## config.mk

```make
export PLATFORM = ihp-sg13g2
export DESIGN_NAME = io_bus_arbiter_flat
export DESIGN_NICKNAME = d
export VERILOG_FILES = /design/src/rtl/io_bus_arbiter_if.sv /design/src/rtl/io_bus_arbiter.sv /design/src/flat_wrapper.sv
export SDC_FILE = /design/constraint.sdc
export NUM_CORES = 1
export LEC_CHECK = 0
export BUFFER_PORTS_ARGS = -buffer_cell sg13g2_buf_2
export CAP_MARGIN = 0
export CORE_AREA = 30 30 141 144
export DETAILED_ROUTE_END_ITERATION = 6
export DIE_AREA = 0 0 171 174
export PLACE_DENSITY = 0.68
export SYNTH_ARGS = -nofsm -noshare
export SYNTH_HDL_FRONTEND = slang
export SYNTH_SLANG_ARGS = --single-unit
```

## constraint.sdc

```tcl
create_clock -name clk -period 1.4 [get_ports clk]
set_input_delay 0.07 -clock clk [delete_from_list [all_inputs] [get_ports clk]]
set_output_delay 0.07 -clock clk [all_outputs]
set_load 0.02 [all_outputs]
```

## src/rtl/io_bus_arbiter_if.sv

```systemverilog
// Bus bundle for io_bus_arbiter: core and DMA request ports plus the Stage-2/3 port into io_controller.
// The slave modport is the arbiter's view; master is the surrounding system.
interface io_bus_arbiter_if;
  logic [15:0] core_addr;
  logic [15:0] core_wdata;
  logic        core_read_req;
  logic        core_write_req;
  logic        core_stall;

  logic        dma_req;
  logic        dma_we;
  logic [15:0] dma_addr;
  logic [15:0] dma_wdata;
  logic        dma_ready;
  logic        dma_rvalid;
  logic [15:0] dma_rdata;

  logic [15:0] io_addr;
  logic [15:0] io_wdata;
  logic        io_read_req;
  logic        io_write_req;
  logic [15:0] io_rdata;

  modport slave (
    input  core_addr, core_wdata, core_read_req, core_write_req,
    output core_stall,
    input  dma_req, dma_we, dma_addr, dma_wdata,
    output dma_ready, dma_rvalid, dma_rdata,
    output io_addr, io_wdata, io_read_req, io_write_req,
    input  io_rdata
  );

  modport master (
    output core_addr, core_wdata, core_read_req, core_write_req,
    input  core_stall,
    output dma_req, dma_we, dma_addr, dma_wdata,
    input  dma_ready, dma_rvalid, dma_rdata,
    input  io_addr, io_wdata, io_read_req, io_write_req,
    output io_rdata
  );
endinterface

```

## src/rtl/io_bus_arbiter.sv

```systemverilog
// Arbitrates core and DMA I/O requests onto one io_controller port: core priority, DMA starvation
// guard, and a one-cycle bubble when a read follows a write to the same device.
module io_bus_arbiter #(
  parameter int unsigned STARVE_LIMIT = 7
) (
  input  logic          clk,
  input  logic          reset,
  input  logic          clk_en,
  io_bus_arbiter_if.slave bus
);

  typedef enum logic [1:0] {SRC_NONE, SRC_CORE, SRC_DMA} src_e;

  localparam logic [3:0] LIMIT = 4'(STARVE_LIMIT);

  logic [3:0]  starve_cnt;
  logic        last_wr;
  logic [10:0] last_wr_dev;
  logic        rd_pend;

  src_e        winner;
  logic        win_read;
  logic [15:0] win_addr;
  logic [15:0] win_wdata;
  logic        core_req;
  logic        run;
  logic        hazard;
  logic        issue;

  assign run      = clk_en & ~reset;
  assign core_req = bus.core_read_req | bus.core_write_req;

  always_comb begin
    // NOTE: every signal gets a default before the branches so no path leaves it unassigned (no latch).
    winner    = SRC_NONE;
    win_read  = 1'b0;
    win_addr  = bus.core_addr;
    win_wdata = bus.core_wdata;
    if (bus.dma_req && (!core_req || starve_cnt == LIMIT)) begin
      winner    = SRC_DMA;
      win_read  = ~bus.dma_we;
      win_addr  = bus.dma_addr;
      win_wdata = bus.dma_wdata;
    end else if (core_req) begin
      winner   = SRC_CORE;
      win_read = bus.core_read_req;
    end
  end

  // Read-after-write to the same device needs one idle slot in io_controller; nobody else takes it.
  assign hazard = last_wr && win_read && (win_addr[14:4] == last_wr_dev);
  assign issue  = run && (winner != SRC_NONE) && !hazard;

  assign bus.io_addr      = win_addr;
  assign bus.io_wdata     = win_wdata;
  assign bus.io_read_req  = issue & win_read;
  assign bus.io_write_req = issue & ~win_read;

  assign bus.dma_ready  = issue && (winner == SRC_DMA);
  assign bus.core_stall = core_req && !(issue && (winner == SRC_CORE)) && !(clk_en && reset);

  // NOTE: reset is synchronous and qualified by clk_en, so it lives inside the enable branch.
  always_ff @(posedge clk) begin
    if (clk_en) begin
      if (reset) begin
        // NOTE: non-blocking assignments for all state so every register sees pre-edge values.
        starve_cnt     <= '0;
        last_wr        <= 1'b0;
        last_wr_dev    <= '0;
        rd_pend        <= 1'b0;
        bus.dma_rvalid <= 1'b0;
        bus.dma_rdata  <= '0;
      end else begin
        if (!bus.dma_req || bus.dma_ready) begin
          starve_cnt <= '0;
        end else if (starve_cnt != LIMIT) begin
          starve_cnt <= starve_cnt + 4'd1;
        end

        if (issue) begin
          last_wr     <= ~win_read;
          last_wr_dev <= win_addr[14:4];
        end else begin
          last_wr <= 1'b0;
        end

        // io_rdata for a read issued last enabled cycle is valid now; capture it for the DMA.
        rd_pend        <= bus.dma_ready & ~bus.dma_we;
        bus.dma_rvalid <= rd_pend;
        if (rd_pend) begin
          bus.dma_rdata <= bus.io_rdata;
        end
      end
    end
  end

endmodule

```

## src/flat_wrapper.sv

```systemverilog
// flat-port wrapper written by rule: the top's interface ports become plain ports
module io_bus_arbiter_flat 
#(
  parameter int unsigned STARVE_LIMIT = 7
)
  (clk, reset, clk_en, bus_core_addr, bus_core_wdata, bus_core_read_req, bus_core_write_req, bus_core_stall, bus_dma_req, bus_dma_we, bus_dma_addr, bus_dma_wdata, bus_dma_ready, bus_dma_rvalid, bus_dma_rdata, bus_io_addr, bus_io_wdata, bus_io_read_req, bus_io_write_req, bus_io_rdata);
  io_bus_arbiter_if bus_i ();
  input  logic clk;
  input  logic reset;
  input  logic clk_en;
  input wire logic [$bits(bus_i.core_addr)-1:0] bus_core_addr;
  input wire logic [$bits(bus_i.core_wdata)-1:0] bus_core_wdata;
  input wire logic [$bits(bus_i.core_read_req)-1:0] bus_core_read_req;
  input wire logic [$bits(bus_i.core_write_req)-1:0] bus_core_write_req;
  output wire logic [$bits(bus_i.core_stall)-1:0] bus_core_stall;
  input wire logic [$bits(bus_i.dma_req)-1:0] bus_dma_req;
  input wire logic [$bits(bus_i.dma_we)-1:0] bus_dma_we;
  input wire logic [$bits(bus_i.dma_addr)-1:0] bus_dma_addr;
  input wire logic [$bits(bus_i.dma_wdata)-1:0] bus_dma_wdata;
  output wire logic [$bits(bus_i.dma_ready)-1:0] bus_dma_ready;
  output wire logic [$bits(bus_i.dma_rvalid)-1:0] bus_dma_rvalid;
  output wire logic [$bits(bus_i.dma_rdata)-1:0] bus_dma_rdata;
  output wire logic [$bits(bus_i.io_addr)-1:0] bus_io_addr;
  output wire logic [$bits(bus_i.io_wdata)-1:0] bus_io_wdata;
  output wire logic [$bits(bus_i.io_read_req)-1:0] bus_io_read_req;
  output wire logic [$bits(bus_i.io_write_req)-1:0] bus_io_write_req;
  input wire logic [$bits(bus_i.io_rdata)-1:0] bus_io_rdata;
  assign bus_i.core_addr = bus_core_addr;
  assign bus_i.core_wdata = bus_core_wdata;
  assign bus_i.core_read_req = bus_core_read_req;
  assign bus_i.core_write_req = bus_core_write_req;
  assign bus_core_stall = bus_i.core_stall;
  assign bus_i.dma_req = bus_dma_req;
  assign bus_i.dma_we = bus_dma_we;
  assign bus_i.dma_addr = bus_dma_addr;
  assign bus_i.dma_wdata = bus_dma_wdata;
  assign bus_dma_ready = bus_i.dma_ready;
  assign bus_dma_rvalid = bus_i.dma_rvalid;
  assign bus_dma_rdata = bus_i.dma_rdata;
  assign bus_io_addr = bus_i.io_addr;
  assign bus_io_wdata = bus_i.io_wdata;
  assign bus_io_read_req = bus_i.io_read_req;
  assign bus_io_write_req = bus_i.io_write_req;
  assign bus_i.io_rdata = bus_io_rdata;
  io_bus_arbiter #(.STARVE_LIMIT(STARVE_LIMIT)) u_core (.clk(clk), .reset(reset), .clk_en(clk_en), .bus(bus_i));
endmodule
```

; ---- After elaboration in Yosys (flattened, before gate mapping)
; Index checks and enable logic that the tools add are counted.
; W data, S select, Z words.
[classes]
add_sub_neg = 1
n_eq_ne = 5
mux = 9
n_bitwise = 9
n_reduce_logical = 26
[op_table]
columns = operator, n
row1 = $mux W16, 3
row2 = $eq A11 B11 Y1, 1
row3 = $mux W11, 1
row4 = $logic_and A1 B1 Y1, 10
row5 = $reduce_and A2 Y1, 3
row6 = $reduce_bool A2 Y1, 3
row7 = $logic_not A1 Y1, 5
row8 = $add A4 B1 Y4 const B, 1
row9 = $and A1 B1 Y1, 4
row10 = $eq A4 B3 Y1 const B, 1
row11 = $mux W4, 1
row12 = $ne A4 B3 Y1 const B, 1
row13 = $not A1 Y1, 4
row14 = $reduce_or A2 Y1, 2
row15 = $mux W1, 3
row16 = $reduce_bool A3 Y1, 1
row17 = $eq A2 B1 Y1 const B, 1
row18 = $eq A2 B2 Y1 const B, 1
row19 = $logic_or A1 B1 Y1, 2
row20 = $mux W2, 1
row21 = $or A1 B1 Y1, 1
[word_totals]
ff_bits = 34
inputBits = 87
out_inout_bits = 53
elab_cells = 56

; ---- Logic depth before layout (Yosys ltp)
; Gate-level depths: netlist (run 1).
[depth]
word_depth = 13
depth_mapped = 10
mapped_depth_nobuf = 7

; ---- Least setup slack after synthesis (run 1)
; OpenSTA, ideal clock, no wires.
[synth_path]
path_kind = reg2out
startpoint = register u_core.starve_cnt[0]
endpoint = output port bus_core_stall
arrival_time_ns = 1.398
required_time_ns = 1.330
path_slack_ns = -0.068
path_stages_with_launch = 10
path_buffers = 2
cell_sequence = dfrbpq_1 -> and3_1 -> buf_8 -> nand2_2 -> a221oi_1 -> or2_1 -> and4_1 -> buf_8 -> nand2_1 -> a221oi_1
[synth_between]
elab_chain_len = 12
word_cells_on_any_way = 18
cone_classes = eq/ne: 3 / mux: 3 / reduce/logical: 12
[synth_rtl]
columns = element, line_no
row1 = "start, declared", io_bus_arbiter.sv:16  ; logic [3:0] starve_cnt;
row2 = "start signal, assigned", io_bus_arbiter.sv:77  ; starve_cnt <= starve_cnt + 4'd1;
row3 = $eq A4 B3 Y1 *, io_bus_arbiter.sv:39  ; if (bus.dma_req && (!core_req || starve_cnt == LIMIT)) begin
row4 = $logic_or A1 B1 Y1 *, io_bus_arbiter.sv:39
row5 = $logic_and A1 B1 Y1 *, io_bus_arbiter.sv:39
row6 = $mux W16 / $mux W1 (equally long branches), io_bus_arbiter.sv:39
row7 = $eq A11 B11 Y1 / $logic_and A1 B1 Y1 (equally long branches), io_bus_arbiter.sv:51  ; assign hazard = last_wr && win_read && (win_addr[14:4] == last_wr_dev);
row8 = $logic_and A1 B1 Y1, io_bus_arbiter.sv:51
row9 = $logic_not A1 Y1, io_bus_arbiter.sv:52  ; assign issue = run && (winner != SRC_NONE) && !hazard;
row10 = $logic_and A1 B1 Y1, io_bus_arbiter.sv:52
row11 = $logic_and A1 B1 Y1 *, io_bus_arbiter.sv:60  ; assign bus.core_stall = core_req && !(issue && (winner == SRC_CORE)) && !(clk_en && reset);
row12 = $logic_not A1 Y1 *, io_bus_arbiter.sv:60
row13 = $logic_and A1 B1 Y1 * (2 in series), io_bus_arbiter.sv:60
row14 = "end, declared", flat_wrapper.sv:15  ; output wire logic [$bits(bus_i.core_stall)-1:0] bus_core_stall;
; Mark *: on every way between the ends. The rest lies on a longest branch, timed or not.

; ---- Final worst setup path (run 1)
[layout_path]
startpoint = register u_core.last_wr_dev[3]
endpoint = output port bus_io_read_req
[layout_between]
elab_chain_len = 5
[layout_rtl]
columns = element, line_no
row1 = "start, declared", io_bus_arbiter.sv:18  ; logic [10:0] last_wr_dev;
row2 = "start signal, assigned", io_bus_arbiter.sv:82  ; last_wr_dev <= win_addr[14:4];
row3 = $eq A11 B11 Y1, io_bus_arbiter.sv:51
row4 = $logic_and A1 B1 Y1, io_bus_arbiter.sv:51
row5 = $logic_not A1 Y1, io_bus_arbiter.sv:52
row6 = $logic_and A1 B1 Y1, io_bus_arbiter.sv:52
row7 = $and A1 B1 Y1, io_bus_arbiter.sv:56  ; assign bus.io_read_req = issue & win_read;
row8 = "end, declared", flat_wrapper.sv:25  ; output wire logic [$bits(bus_i.io_read_req)-1:0] bus_io_read_req;
; No other way between the ends.

==> impl_metrics.json, run 1 <==
{
  "synth_cell_types": 35,
  "total_power_mw": 2.64,
  "die_area_sq_um": 29800,
  "cts_tree": "built",
  "ant_nets": 0,
  "yosys_warnings": 1,
  "grt_pass1_vias": 3582,
  "grt-ovfl-total": 0,
  "rows": 30,
  "vdd_drop_max_v": 0.00429,
  "status": "finished, violations left",
  "cts.sinks": 34,
  "cp.required_ns": 1.33,
  "synth_cells": 353,
  "vias": 3555,
  "nFillCells": 669,
  "leakagePower_nw": 341,
  "firstDrtPassIters": 4,
  "failed_checks": "setup timing",
  "grt_pass1_wl_um": 25100,
  "antenna_cells": 0,
  "power_density_nw_per_um2": 327,
  "synth_area_sq_um": 4920,
  "worst_slack_ns": -0.317,
  "hold_path_class": "primary input to flip-flop",
  "taps": 0,
  "relSlewSlack_pct": 87.8,
  "fin_skew_ns": 0.00578,
  "cap_violations": 0,
  "viasPerCell": 5.54,
  "ioPinCount": 140,
  "ys_ff_latch": 34,
  "gp_congestion": 0.630,
  "synthFlopType": "dfrbpq_1",
  "route.detailed.wl_per_inst_um": 28.0,
  "max_freq_mhz": 582,
  "tightest_slew_ns": 0.305,
  "areaGrowthSynthToFinish_pct": 64.4,
  "critical_path_class": "flip-flop to output port",
  "yosysSeqAreaShare_pct": 33.8,
  "fp.dieW_um": 171,
  "wl_metal4_um": 635,
  "nets": 725,
  "cts_buffers": 9,
  "place_ws_ns": -0.140,
  "layout_min_cycle_time_ns": 1.72,
  "rsz0062_at_grt": "true",
  "clk_latency_ns": 0.23,
  "final_common_cell": "buf_2",
  "htreeDepth": 3,
  "final_cell_mix": "buf_2 (125), buf_1 (95), o21ai_1 (44), inv_1 (41), nand2b_1 (36)",
  "avgSynthCellArea_sq_um": 13.9,
  "cp_max_fo": 3,
  "drc": 0,
  "grt_max_degree": 9,
  "start_util_pct": 39.3,
  "final_cell_area_sq_um": 8090,
  "wirelength_um": 18000,
  "hold_slack_ns": 0.0198,
  "clock-root-buffer": "buf_4",
  "critPathCaptureType": "output port",
  "cts_buffer_depth": 2,
  "dpl-instance-area_sq_um": 6890,
  "die_h_um": 174,
  "drt-metal2-wl_um": 9020,
  "finalMaxSlewViolations": 0,
  "wl_metal3_um": 8320,
  "clk_pin_slew_ns": 0.04,
  "setup_viol": 49,
  "start_kind": "flip-flop",
  "antenna_found_initial": 0,
  "drv_fanout": 0,
  "final_layout_size_suffix_gt1_share_pct": 32.1,
  "worstPathArrival_ns": 1.65,
  "hold_violations": 0,
  "dp_hpwl_um": 14600,
  "core_area_sq_um": 12500,
  "track_usage_pct": 7.71,
  "layout.cells.non_filler": 642,
  "dp_cells": 597,
  "drt_iter0_markers": 260,
  "fin_crit_sh_pct": 123,
  "io_buffers": 139
}
[per-stage QoR]
stage	util (%)	setup TNS [ns]
after floorplan	-	-0.0413
after detailed placement	55.0	-1.45
after global routing	64.6	-11.02
after CTS	59.8	-5.38
after global placement	55.0	-1.54
final	64.6	-5.18
[sequential cells by signal (all words and copies together) (netlist names)]
name and cells:
u_core.last_wr 1, u_core.last_wr_dev 11, u_core.bus.dma_rvalid 1, u_core.bus.dma_rdata 16, u_core.rd_pend 1, u_core.starve_cnt 4
[power breakdown]
group / switching (mW) / internal [mW] / total (mW)
clock network: 0.256 / 0.248 / 0.504
logic: 0.349 / 0.390 / 0.739
registers: 0.0230 / 1.38 / 1.40
[worst max-delay path, cell delays in order (launching register included)]
cell and delay (ns):
dfrbpq_1 0.19, buf_1 0.09, nand2b_1 0.04, nand3_1 0.08, or4_1 0.22, a221oi_1 0.18, nand4_1 0.12, buf_2 0.11
o21ai_1 0.13, buf_2 0.13, nor2_2 0.05, buf_8 0.08
[cell families (layout without fill, tap and decap cells)]
group,Yosys count,in the layout,share of synthesized area (%)
AO/OA/AOI/OAI,91,91,18.3
XOR/XNOR,9,9,2.65
buffers and inverters,61,317,10.5
flip-flops,34,34,33.8
multiplexers,28,28,10.5
other,1,34,0.147
AND/OR/NAND/NOR,129,129,24.0
[path summary, 6_finish.rpt]
kind | endpoint | start | slack (ns) | depth (start not counted)
min | u_core.bus.dma_rdata[12] | bus_io_rdata[12] | 0.02 | 3
max reg2reg | u_core.last_wr_dev[7] | u_core.last_wr_dev[3] | -0.16 | 11
max | bus_io_read_req | u_core.last_wr_dev[3] | -0.32 | 11
min reg2reg | u_core.bus.dma_rvalid | u_core.bus.dma_rvalid | 0.30 | 2
[cell usage after synthesis (all sizes together) (9+ instances only)]
cell    count  area (sq um)
buf        20           265
mux2       28           519
nand2      23           171
a22oi      21           228
inv        38           209
nand2b     36           327
dfrbpq     34          1670
nor2       11          83.5
o21ai      44           399
nand3       9          81.6
nor3       13           118
a21oi      19           172
[cell type report]
type / instances / area, sq um / share of cell area [%]
repair buffers: 264 / 3000 / 37.1
multi-input cells: 257 / 2790 / 34.5
flip-flops and latches: 34 / 1670 / 20.7
tie cells: 34 / 247 / 3.05
inverters: 38 / 212 / 2.62
clock buffers: 9 / 131 / 1.61
clock inverters: 6 / 32.7 / 0.404
[timing repair]
action / in CTS / in global routing
hold buffers: 0 / 3
endpoints found under the setup margin: 47 / 51
gates resized for setup: 32 / 47
pin swaps: 23 / 19
setup buffers: 18 / 12
endpoints found under the hold margin: 0 / 3
[metal layers]
layer	track usage (%)	vias up	part of all wire [%]
Metal5	0	-	0.21
Metal4	0.0295	8	3.5
Metal3	12.9	139	46
Metal2	18.4	1609	50
Metal1	-	1799	-
Note: power is estimated with default switching activity, not from simulation.
==> run 2: changes to the inputs <==
REMOVE_ABC_BUFFERS = 1   (was not set)
==> run 2 against run 1 <==
The run still ends with setup timing unresolved. Sequential cell count did not move. Sequential power barely moved. Sequential share of layout area rose by 0.69 points. Clock power fell by 1%. Core utilization fell by 2.0 points. Worst setup slack improved by 0.015 ns. Global-route usage fell by 0.22 points. Worst hold slack improved by 0.0055 ns. Critical path depth rose by 1. Largest cell class is now multi-input gates.
==> impl_metrics.json, run 2 (synthesis results as in run 1) <==
{
  "cts_buffer_depth": 2,
  "cp_max_fo": 6,
  "p_int_mw": 2.00,
  "max_freq_mhz": 588,
  "critPathCaptureType": "flip-flop",
  "start_kind": "flip-flop",
  "leakagePower_nw": 352,
  "rsz0062_at_grt": "true",
  "setup_viol": 50,
  "wl_metal3_um": 6040,
  "wl_metal4_um": 912,
  "drv_fanout": 0,
  "grt-ovfl-total": 0,
  "cts_buffers": 9,
  "clock-root-buffer": "buf_4",
  "drc": 0,
  "fin_tns_setup_ns": -9.10,
  "worst_slack_ns": -0.302,
  "cap_violations": 0,
  "dpl-instance-area_sq_um": 6780,
  "firstDrtPassIters": 4,
  "track_usage_pct": 7.48,
  "grt_max_degree": 9,
  "failed_checks": "setup timing",
  "die_area_sq_um": 29800,
  "areaGrowthSynthToFinish_pct": 59.2,
  "fin_crit_sh_pct": 122,
  "nFillCells": 686,
  "taps": 0,
  "layout_min_cycle_time_ns": 1.70,
  "regMostFlops": "u_core.bus.dma_rdata",
  "fin_skew_ns": 0.00538,
  "cts_tree": "built",
  "antenna_found_initial": 0,
  "wirelength_um": 17400,
  "gp_congestion": 0.508,
  "ant_nets": 0,
  "rows": 30,
  "htreeDepth": 3,
  "grt_pass1_wl_um": 24400,
  "cts.sinks": 34,
  "viasPerCell": 5.58,
  "final_cell_mix": "buf_2 (132), buf_1 (77), o21ai_1 (44), inv_1 (42), nand2b_1 (36)",
  "comb_power_share_pct": 27.2,
  "tightest_slew_ns": 0.259,
  "cp.required_ns": 1.51,
  "final_cell_area_sq_um": 7840,
  "largest_reg_flops": 16,
  "core_area_sq_um": 12500,
  "dp_hpwl_um": 14100,
  "drt_iter0_markers": 190,
  "final_layout_size_suffix_gt1_share_pct": 33.9,
  "fp.dieW_um": 171,
  "total_power_mw": 2.61,
  "die_h_um": 174,
  "vdd_drop_max_v": 0.00392,
  "nets": 709,
  "antenna_cells": 0,
  "power_density_nw_per_um2": 333,
  "clockPowerShare_pct": 19.1,
  "io_buffers": 139,
  "start_util_pct": 39.3,
  "clk_pin_slew_ns": 0.04,
  "finalMaxSlewViolations": 0,
  "drt-metal2-wl_um": 10400,
  "ioPinCount": 140,
  "reg.largest.list": "u_core.bus.dma_rdata (16), u_core.last_wr_dev (11), u_core.starve_cnt (4)",
  "switching_share_pct": 23.4,
  "worstPathArrival_ns": 1.81,
  "layout.cells.non_filler": 626,
  "status": "finished, violations left",
  "critical_path_class": "flip-flop to flip-flop",
  "grt_pass1_vias": 3359,
  "p_switching_mw": 0.610,
  "hold_violations": 0,
  "final_common_cell": "buf_2",
  "relSlewSlack_pct": 89.7,
  "hold_path_class": "primary input to flip-flop",
  "clk_latency_ns": 0.23,
  "seqPwrFrac_pct": 53.7,
  "vias": 3494,
  "dp_cells": 584,
  "route.detailed.wl_per_inst_um": 27.9,
  "hold_slack_ns": 0.0253
}
==> run 2: worst paths after layout <==
check                           depth (start not counted)  slack [ns]                      end                  start
worst min-delay path                                    3        0.03  u_core.bus.dma_rdata[0]        bus_io_rdata[0]
worst max register to register                         12       -0.30    u_core.last_wr_dev[5]  u_core.last_wr_dev[0]
worst min register to register                          2        0.30    u_core.bus.dma_rvalid  u_core.bus.dma_rvalid
worst max-delay path                                   12       -0.30    u_core.last_wr_dev[5]  u_core.last_wr_dev[0]
==> run 2: metal layers <==
metal   share of wire [%]  global-route usage (%)
Metal2                 60                    20.9
Metal3                 35                    10.1
Metal4                5.2                   0.118
Metal5               0.34                       0
==> run 2: critical path, cell delays in order, from the launching register on <==
cell	delay, ns
dfrbpq_1	0.20
inv_1	0.05
a221oi_1	0.19
nand4_1	0.17
a221oi_1	0.22
nand4_1	0.18
buf_1	0.11
buf_1	0.07
buf_1	0.07
buf_2	0.08
nor2_2	0.09
buf_8	0.11
o21ai_1	0.05
==> run 2: through the flow <==
stage               utilization [%]  setup slack [ns]
CTS                            60.0            -0.276
global route                   62.6            -0.427
finish                         62.6            -0.302
global placement               54.1           -0.0975
detailed placement             54.1            -0.101
floorplan                         -            -0.928
==> run 2: timing repair <==
action	in CTS	in global routing
gates resized for setup	52	29
setup buffers	40	14
endpoints found under the setup margin	50	51
hold buffers	0	1
pin swaps	32	12
endpoints found under the hold margin	0	1
==> run 2: area by class of cell <==
class | instances | area [sq um] | share of cell area, %
repair buffers | 248 | 2730 | 34.9
inverters | 38 | 210 | 2.69
clock inverters | 6 | 32.7 | 0.417
tie cells | 34 | 247 | 3.15
flip-flops and latches | 34 | 1680 | 21.4
multi-input cells | 257 | 2810 | 35.8
clock buffers | 9 | 131 | 1.67
==> run 2: power by group through the flow <==
stage	Clock, mW	Combinational (mW)	Sequential [mW]
final	0.497	0.710	1.40
after global routing	0.560	0.758	1.40
after CTS	0.509	0.650	1.40
after detailed placement	0	0.570	1.41
after global placement	0	0.558	1.41
after floorplan	0	0.274	1.42
==> run 3: changes to the inputs <==
ABC_AREA = 1   (was not set)
CORE_AREA = 30 30 130 133   (was 30 30 141 144)
DIE_AREA = 0 0 160 163   (was 0 0 171 174)
PLACE_DENSITY = 0.71   (was 0.68)
SETUP_SLACK_MARGIN = 0.15   (was not set)
==> run 3 against run 2 <==
Sequential power hardly changed. Critical endpoint unchanged. Maximum frequency is 4.5% lower. The flow still finishes with violations (setup timing). Area after synthesis is 20% lower.
==> impl_metrics.json, run 3 <==
{
  "clock-root-buffer": "buf_4",
  "track_usage_pct": 7.28,
  "worst_slack_ns": -0.382,
  "reg.largest.list": "u_core.bus.dma_rdata (16), u_core.last_wr_dev (11), u_core.starve_cnt (4)",
  "synth_most_common_cell": "nand2_1",
  "antenna_cells": 0,
  "vdd_drop_max_v": 0.00590,
  "cts_buffer_depth": 2,
  "critPathCaptureType": "flip-flop",
  "hold_violations": 0,
  "switching_share_pct": 21.5,
  "grt-ovfl-total": 0,
  "taps": 0,
  "fin_crit_sh_pct": 127,
  "synth_comb_area_leader": "simple AND/OR/NAND/NOR gates",
  "r2r_start": "u_core.starve_cnt[1]",
  "synthSimpleGateAreaFrac_pct": 30.2,
  "cts_buffers": 9,
  "clk_pin_slew_ns": 0.04,
  "synthFlopType": "dfrbpq_1",
  "drv_fanout": 0,
  "rsz0062_at_grt": "true",
  "avgSynthCellArea_sq_um": 14.0,
  "min_path_cells": 3,
  "hold_path_class": "primary input to flip-flop",
  "clk_latency_ns": 0.23,
  "setup_viol": 42,
  "r2r_slack_ns": -0.38,
  "synth_cells": 281,
  "die_h_um": 163,
  "largest_reg_flops": 16,
  "fin_skew_ns": 0.00541,
  "max_freq_mhz": 561,
  "dp_cells": 491,
  "synth_top_area_share_pct": 42.3,
  "cp_max_fo": 8,
  "die_area_sq_um": 26100,
  "ff_latch_area_sq_um": 1670,
  "seqPwrFrac_pct": 55.2,
  "fin_tns_setup_ns": -8.45,
  "rr_worst_depth": 17,
  "layout.cells.non_filler": 534,
  "start_kind": "flip-flop",
  "failed_checks": "setup timing",
  "firstDrtPassIters": 4,
  "gp_congestion": 0.660,
  "leakagePower_nw": 262,
  "drc": 0,
  "vias": 2634,
  "timing.rr.end": "u_core.last_wr_dev[5]",
  "htreeDepth": 3,
  "multi_input_area_sq_um": 2030,
  "wl_metal4_um": 579,
  "start_util_pct": 38.9,
  "comb_power_share_pct": 25.2,
  "worstPathArrival_ns": 1.88,
  "place_ws_ns": -0.272,
  "total_power_mw": 2.53,
  "areaGrowthSynthToFinish_pct": 78.7,
  "final_cell_mix": "buf_2 (116), buf_1 (41), inv_1 (40), nand3_1 (40)",
  "route.detailed.wl_per_inst_um": 27.8,
  "grt_pass1_vias": 2656,
  "fp.dieW_um": 160,
  "cts_tree": "built",
  "muxShareOfSynthArea_pct": 9.67,
  "io_buffers": 139,
  "nFillCells": 482,
  "finalMaxSlewViolations": 0,
  "dp_hpwl_um": 11500,
  "relSlewSlack_pct": 91.6,
  "synth_compound_area_share_pct": 7.83,
  "status": "finished, violations left",
  "yosysSeqAreaShare_pct": 42.3,
  "layout_min_cycle_time_ns": 1.78,
  "tightest_slew_ns": 0.211,
  "critical_path_class": "flip-flop to flip-flop",
  "regMostFlops": "u_core.bus.dma_rdata",
  "netlist_top_cells_area": "dfrbpq_1 (42%), nand2_1 (10%), mux2_1 (9.7%), nand3_1 (9.2%), o21ai_1 (6.7%)",
  "antenna_found_initial": 0,
  "synthTopCellsByCount": "nand2_1 (55), nand3_1 (40), inv_1 (38)",
  "p_switching_mw": 0.544,
  "synth_cell_types": 24,
  "nets": 617,
  "postLayoutCoreUtil_pct": 69.4,
  "cap_violations": 0,
  "cts.sinks": 34,
  "grt_pass1_wl_um": 20200,
  "ioPinCount": 140,
  "ant_nets": 0,
  "clockPowerShare_pct": 19.6,
  "synth_largest_area_cell": "dfrbpq_1",
  "final_common_cell": "buf_2",
  "cp.required_ns": 1.50,
  "synth_area_sq_um": 3940,
  "p_int_mw": 1.98,
  "hp-start": "bus_io_rdata[3]",
  "core_area_sq_um": 10100,
  "hold_path_end": "u_core.bus.dma_rdata[3]",
  "final_layout_size_suffix_gt1_share_pct": 42.5,
  "grt_max_degree": 9,
  "drt_iter0_markers": 141,
  "wirelength_um": 14800,
  "viasPerCell": 4.93,
  "power_density_nw_per_um2": 359,
  "rows": 27,
  "wl_metal3_um": 6970,
  "yosys_warnings": 1,
  "synth_xor_area_share_pct": 1.47,
  "ys_ff_latch": 34,
  "drt-metal2-wl_um": 7280
}
[run 3: cell count changes after synthesis, moves of 15 or more]
cell,previous run,this run
nand2_1,22,55
nand2b_1,36,4
nand3_1,9,40
a22oi_1,21,0
a21oi_1,19,2
o21ai_1,44,29
[run 3: worst max-delay path by stage]
| stage | start | to | cells past startpoint |
|---|---|---|---|
| after floorplan | u_core.starve_cnt[0] | u_core.last_wr | 15 |
| after global placement | u_core.starve_cnt[1] | u_core.last_wr_dev[7] | 15 |
| after detailed placement | u_core.starve_cnt[0] | u_core.last_wr_dev[7] | 15 |
| after CTS | u_core.starve_cnt[0] | bus_core_stall | 16 |
| after global routing | u_core.starve_cnt[1] | bus_core_stall | 15 |
| final | u_core.starve_cnt[1] | u_core.last_wr_dev[5] | 17 |
[run 3: through the flow]
step	hold WS, ns	area (sq um)
global placement	0.234	5710
floorplan	0.146	4060
global route	0.000953	7040
CTS	0.000226	6710
detailed placement	0.238	5710
finish	0.00981	7040
[run 3: area by class of cell]
class / instances / share of cell area (%)
clock buffers: 9 / 1.86
clock inverters: 6 / 0.464
inverters: 38 / 3.04
multi-input cells: 198 / 28.9
flip-flops and latches: 34 / 23.7
tie cells: 34 / 3.50
repair buffers: 215 / 38.6
[run 3: kinds of logic (layout without fill, tap and decap cells)]
family | after synthesis | count (layout)
DFF | 34 | 34
and+or+nand+nor | 140 | 140
other | 1 | 34
muxes | 21 | 21
buffers and inverters | 48 | 268
AOI/OAI and AO/OA | 33 | 33
xor gates and xnor gates | 4 | 4
[run 3: what timing repair did]
item                       in CTS  in global routing
setup endpoints to repair      52                 53
cloned                          0                  0
hold buffers                    8                  1
pin swaps                       7                 11
hold endpoints to repair        8                  1
setup buffers                  14                  5
resized for setup              64                 40
[run 3: per-layer routing]
layer   share of wire, %  track usage [%]
Metal2                49             16.9
Metal3                47             12.4
Metal4               3.9            0.366
Metal5                 0                0
[run 3: critical path, cell delays in order (launching register included)]
cell      delay, ns
dfrbpq_2       0.19
nand2_2        0.06
nor2b_2        0.07
nand2_2        0.06
nand2_2        0.05
buf_4          0.11
nand3_1        0.16
nand3_1        0.09
nand2_1        0.08
nor2_1         0.07
nor2b_2        0.11
nand2_2        0.08
nand2_2        0.05
buf_1          0.09
buf_2          0.10
nand2_2        0.07
buf_2          0.10
o21ai_1        0.10
[run 3: power groups by stage]
stage	registers (mW)	logic [mW]	clock network, mW
after global placement	1.41	0.426	0
final	1.39	0.637	0.495
after floorplan	1.41	0.210	0
after CTS	1.39	0.565	0.512
after detailed placement	1.41	0.434	0
after global routing	1.40	0.680	0.560
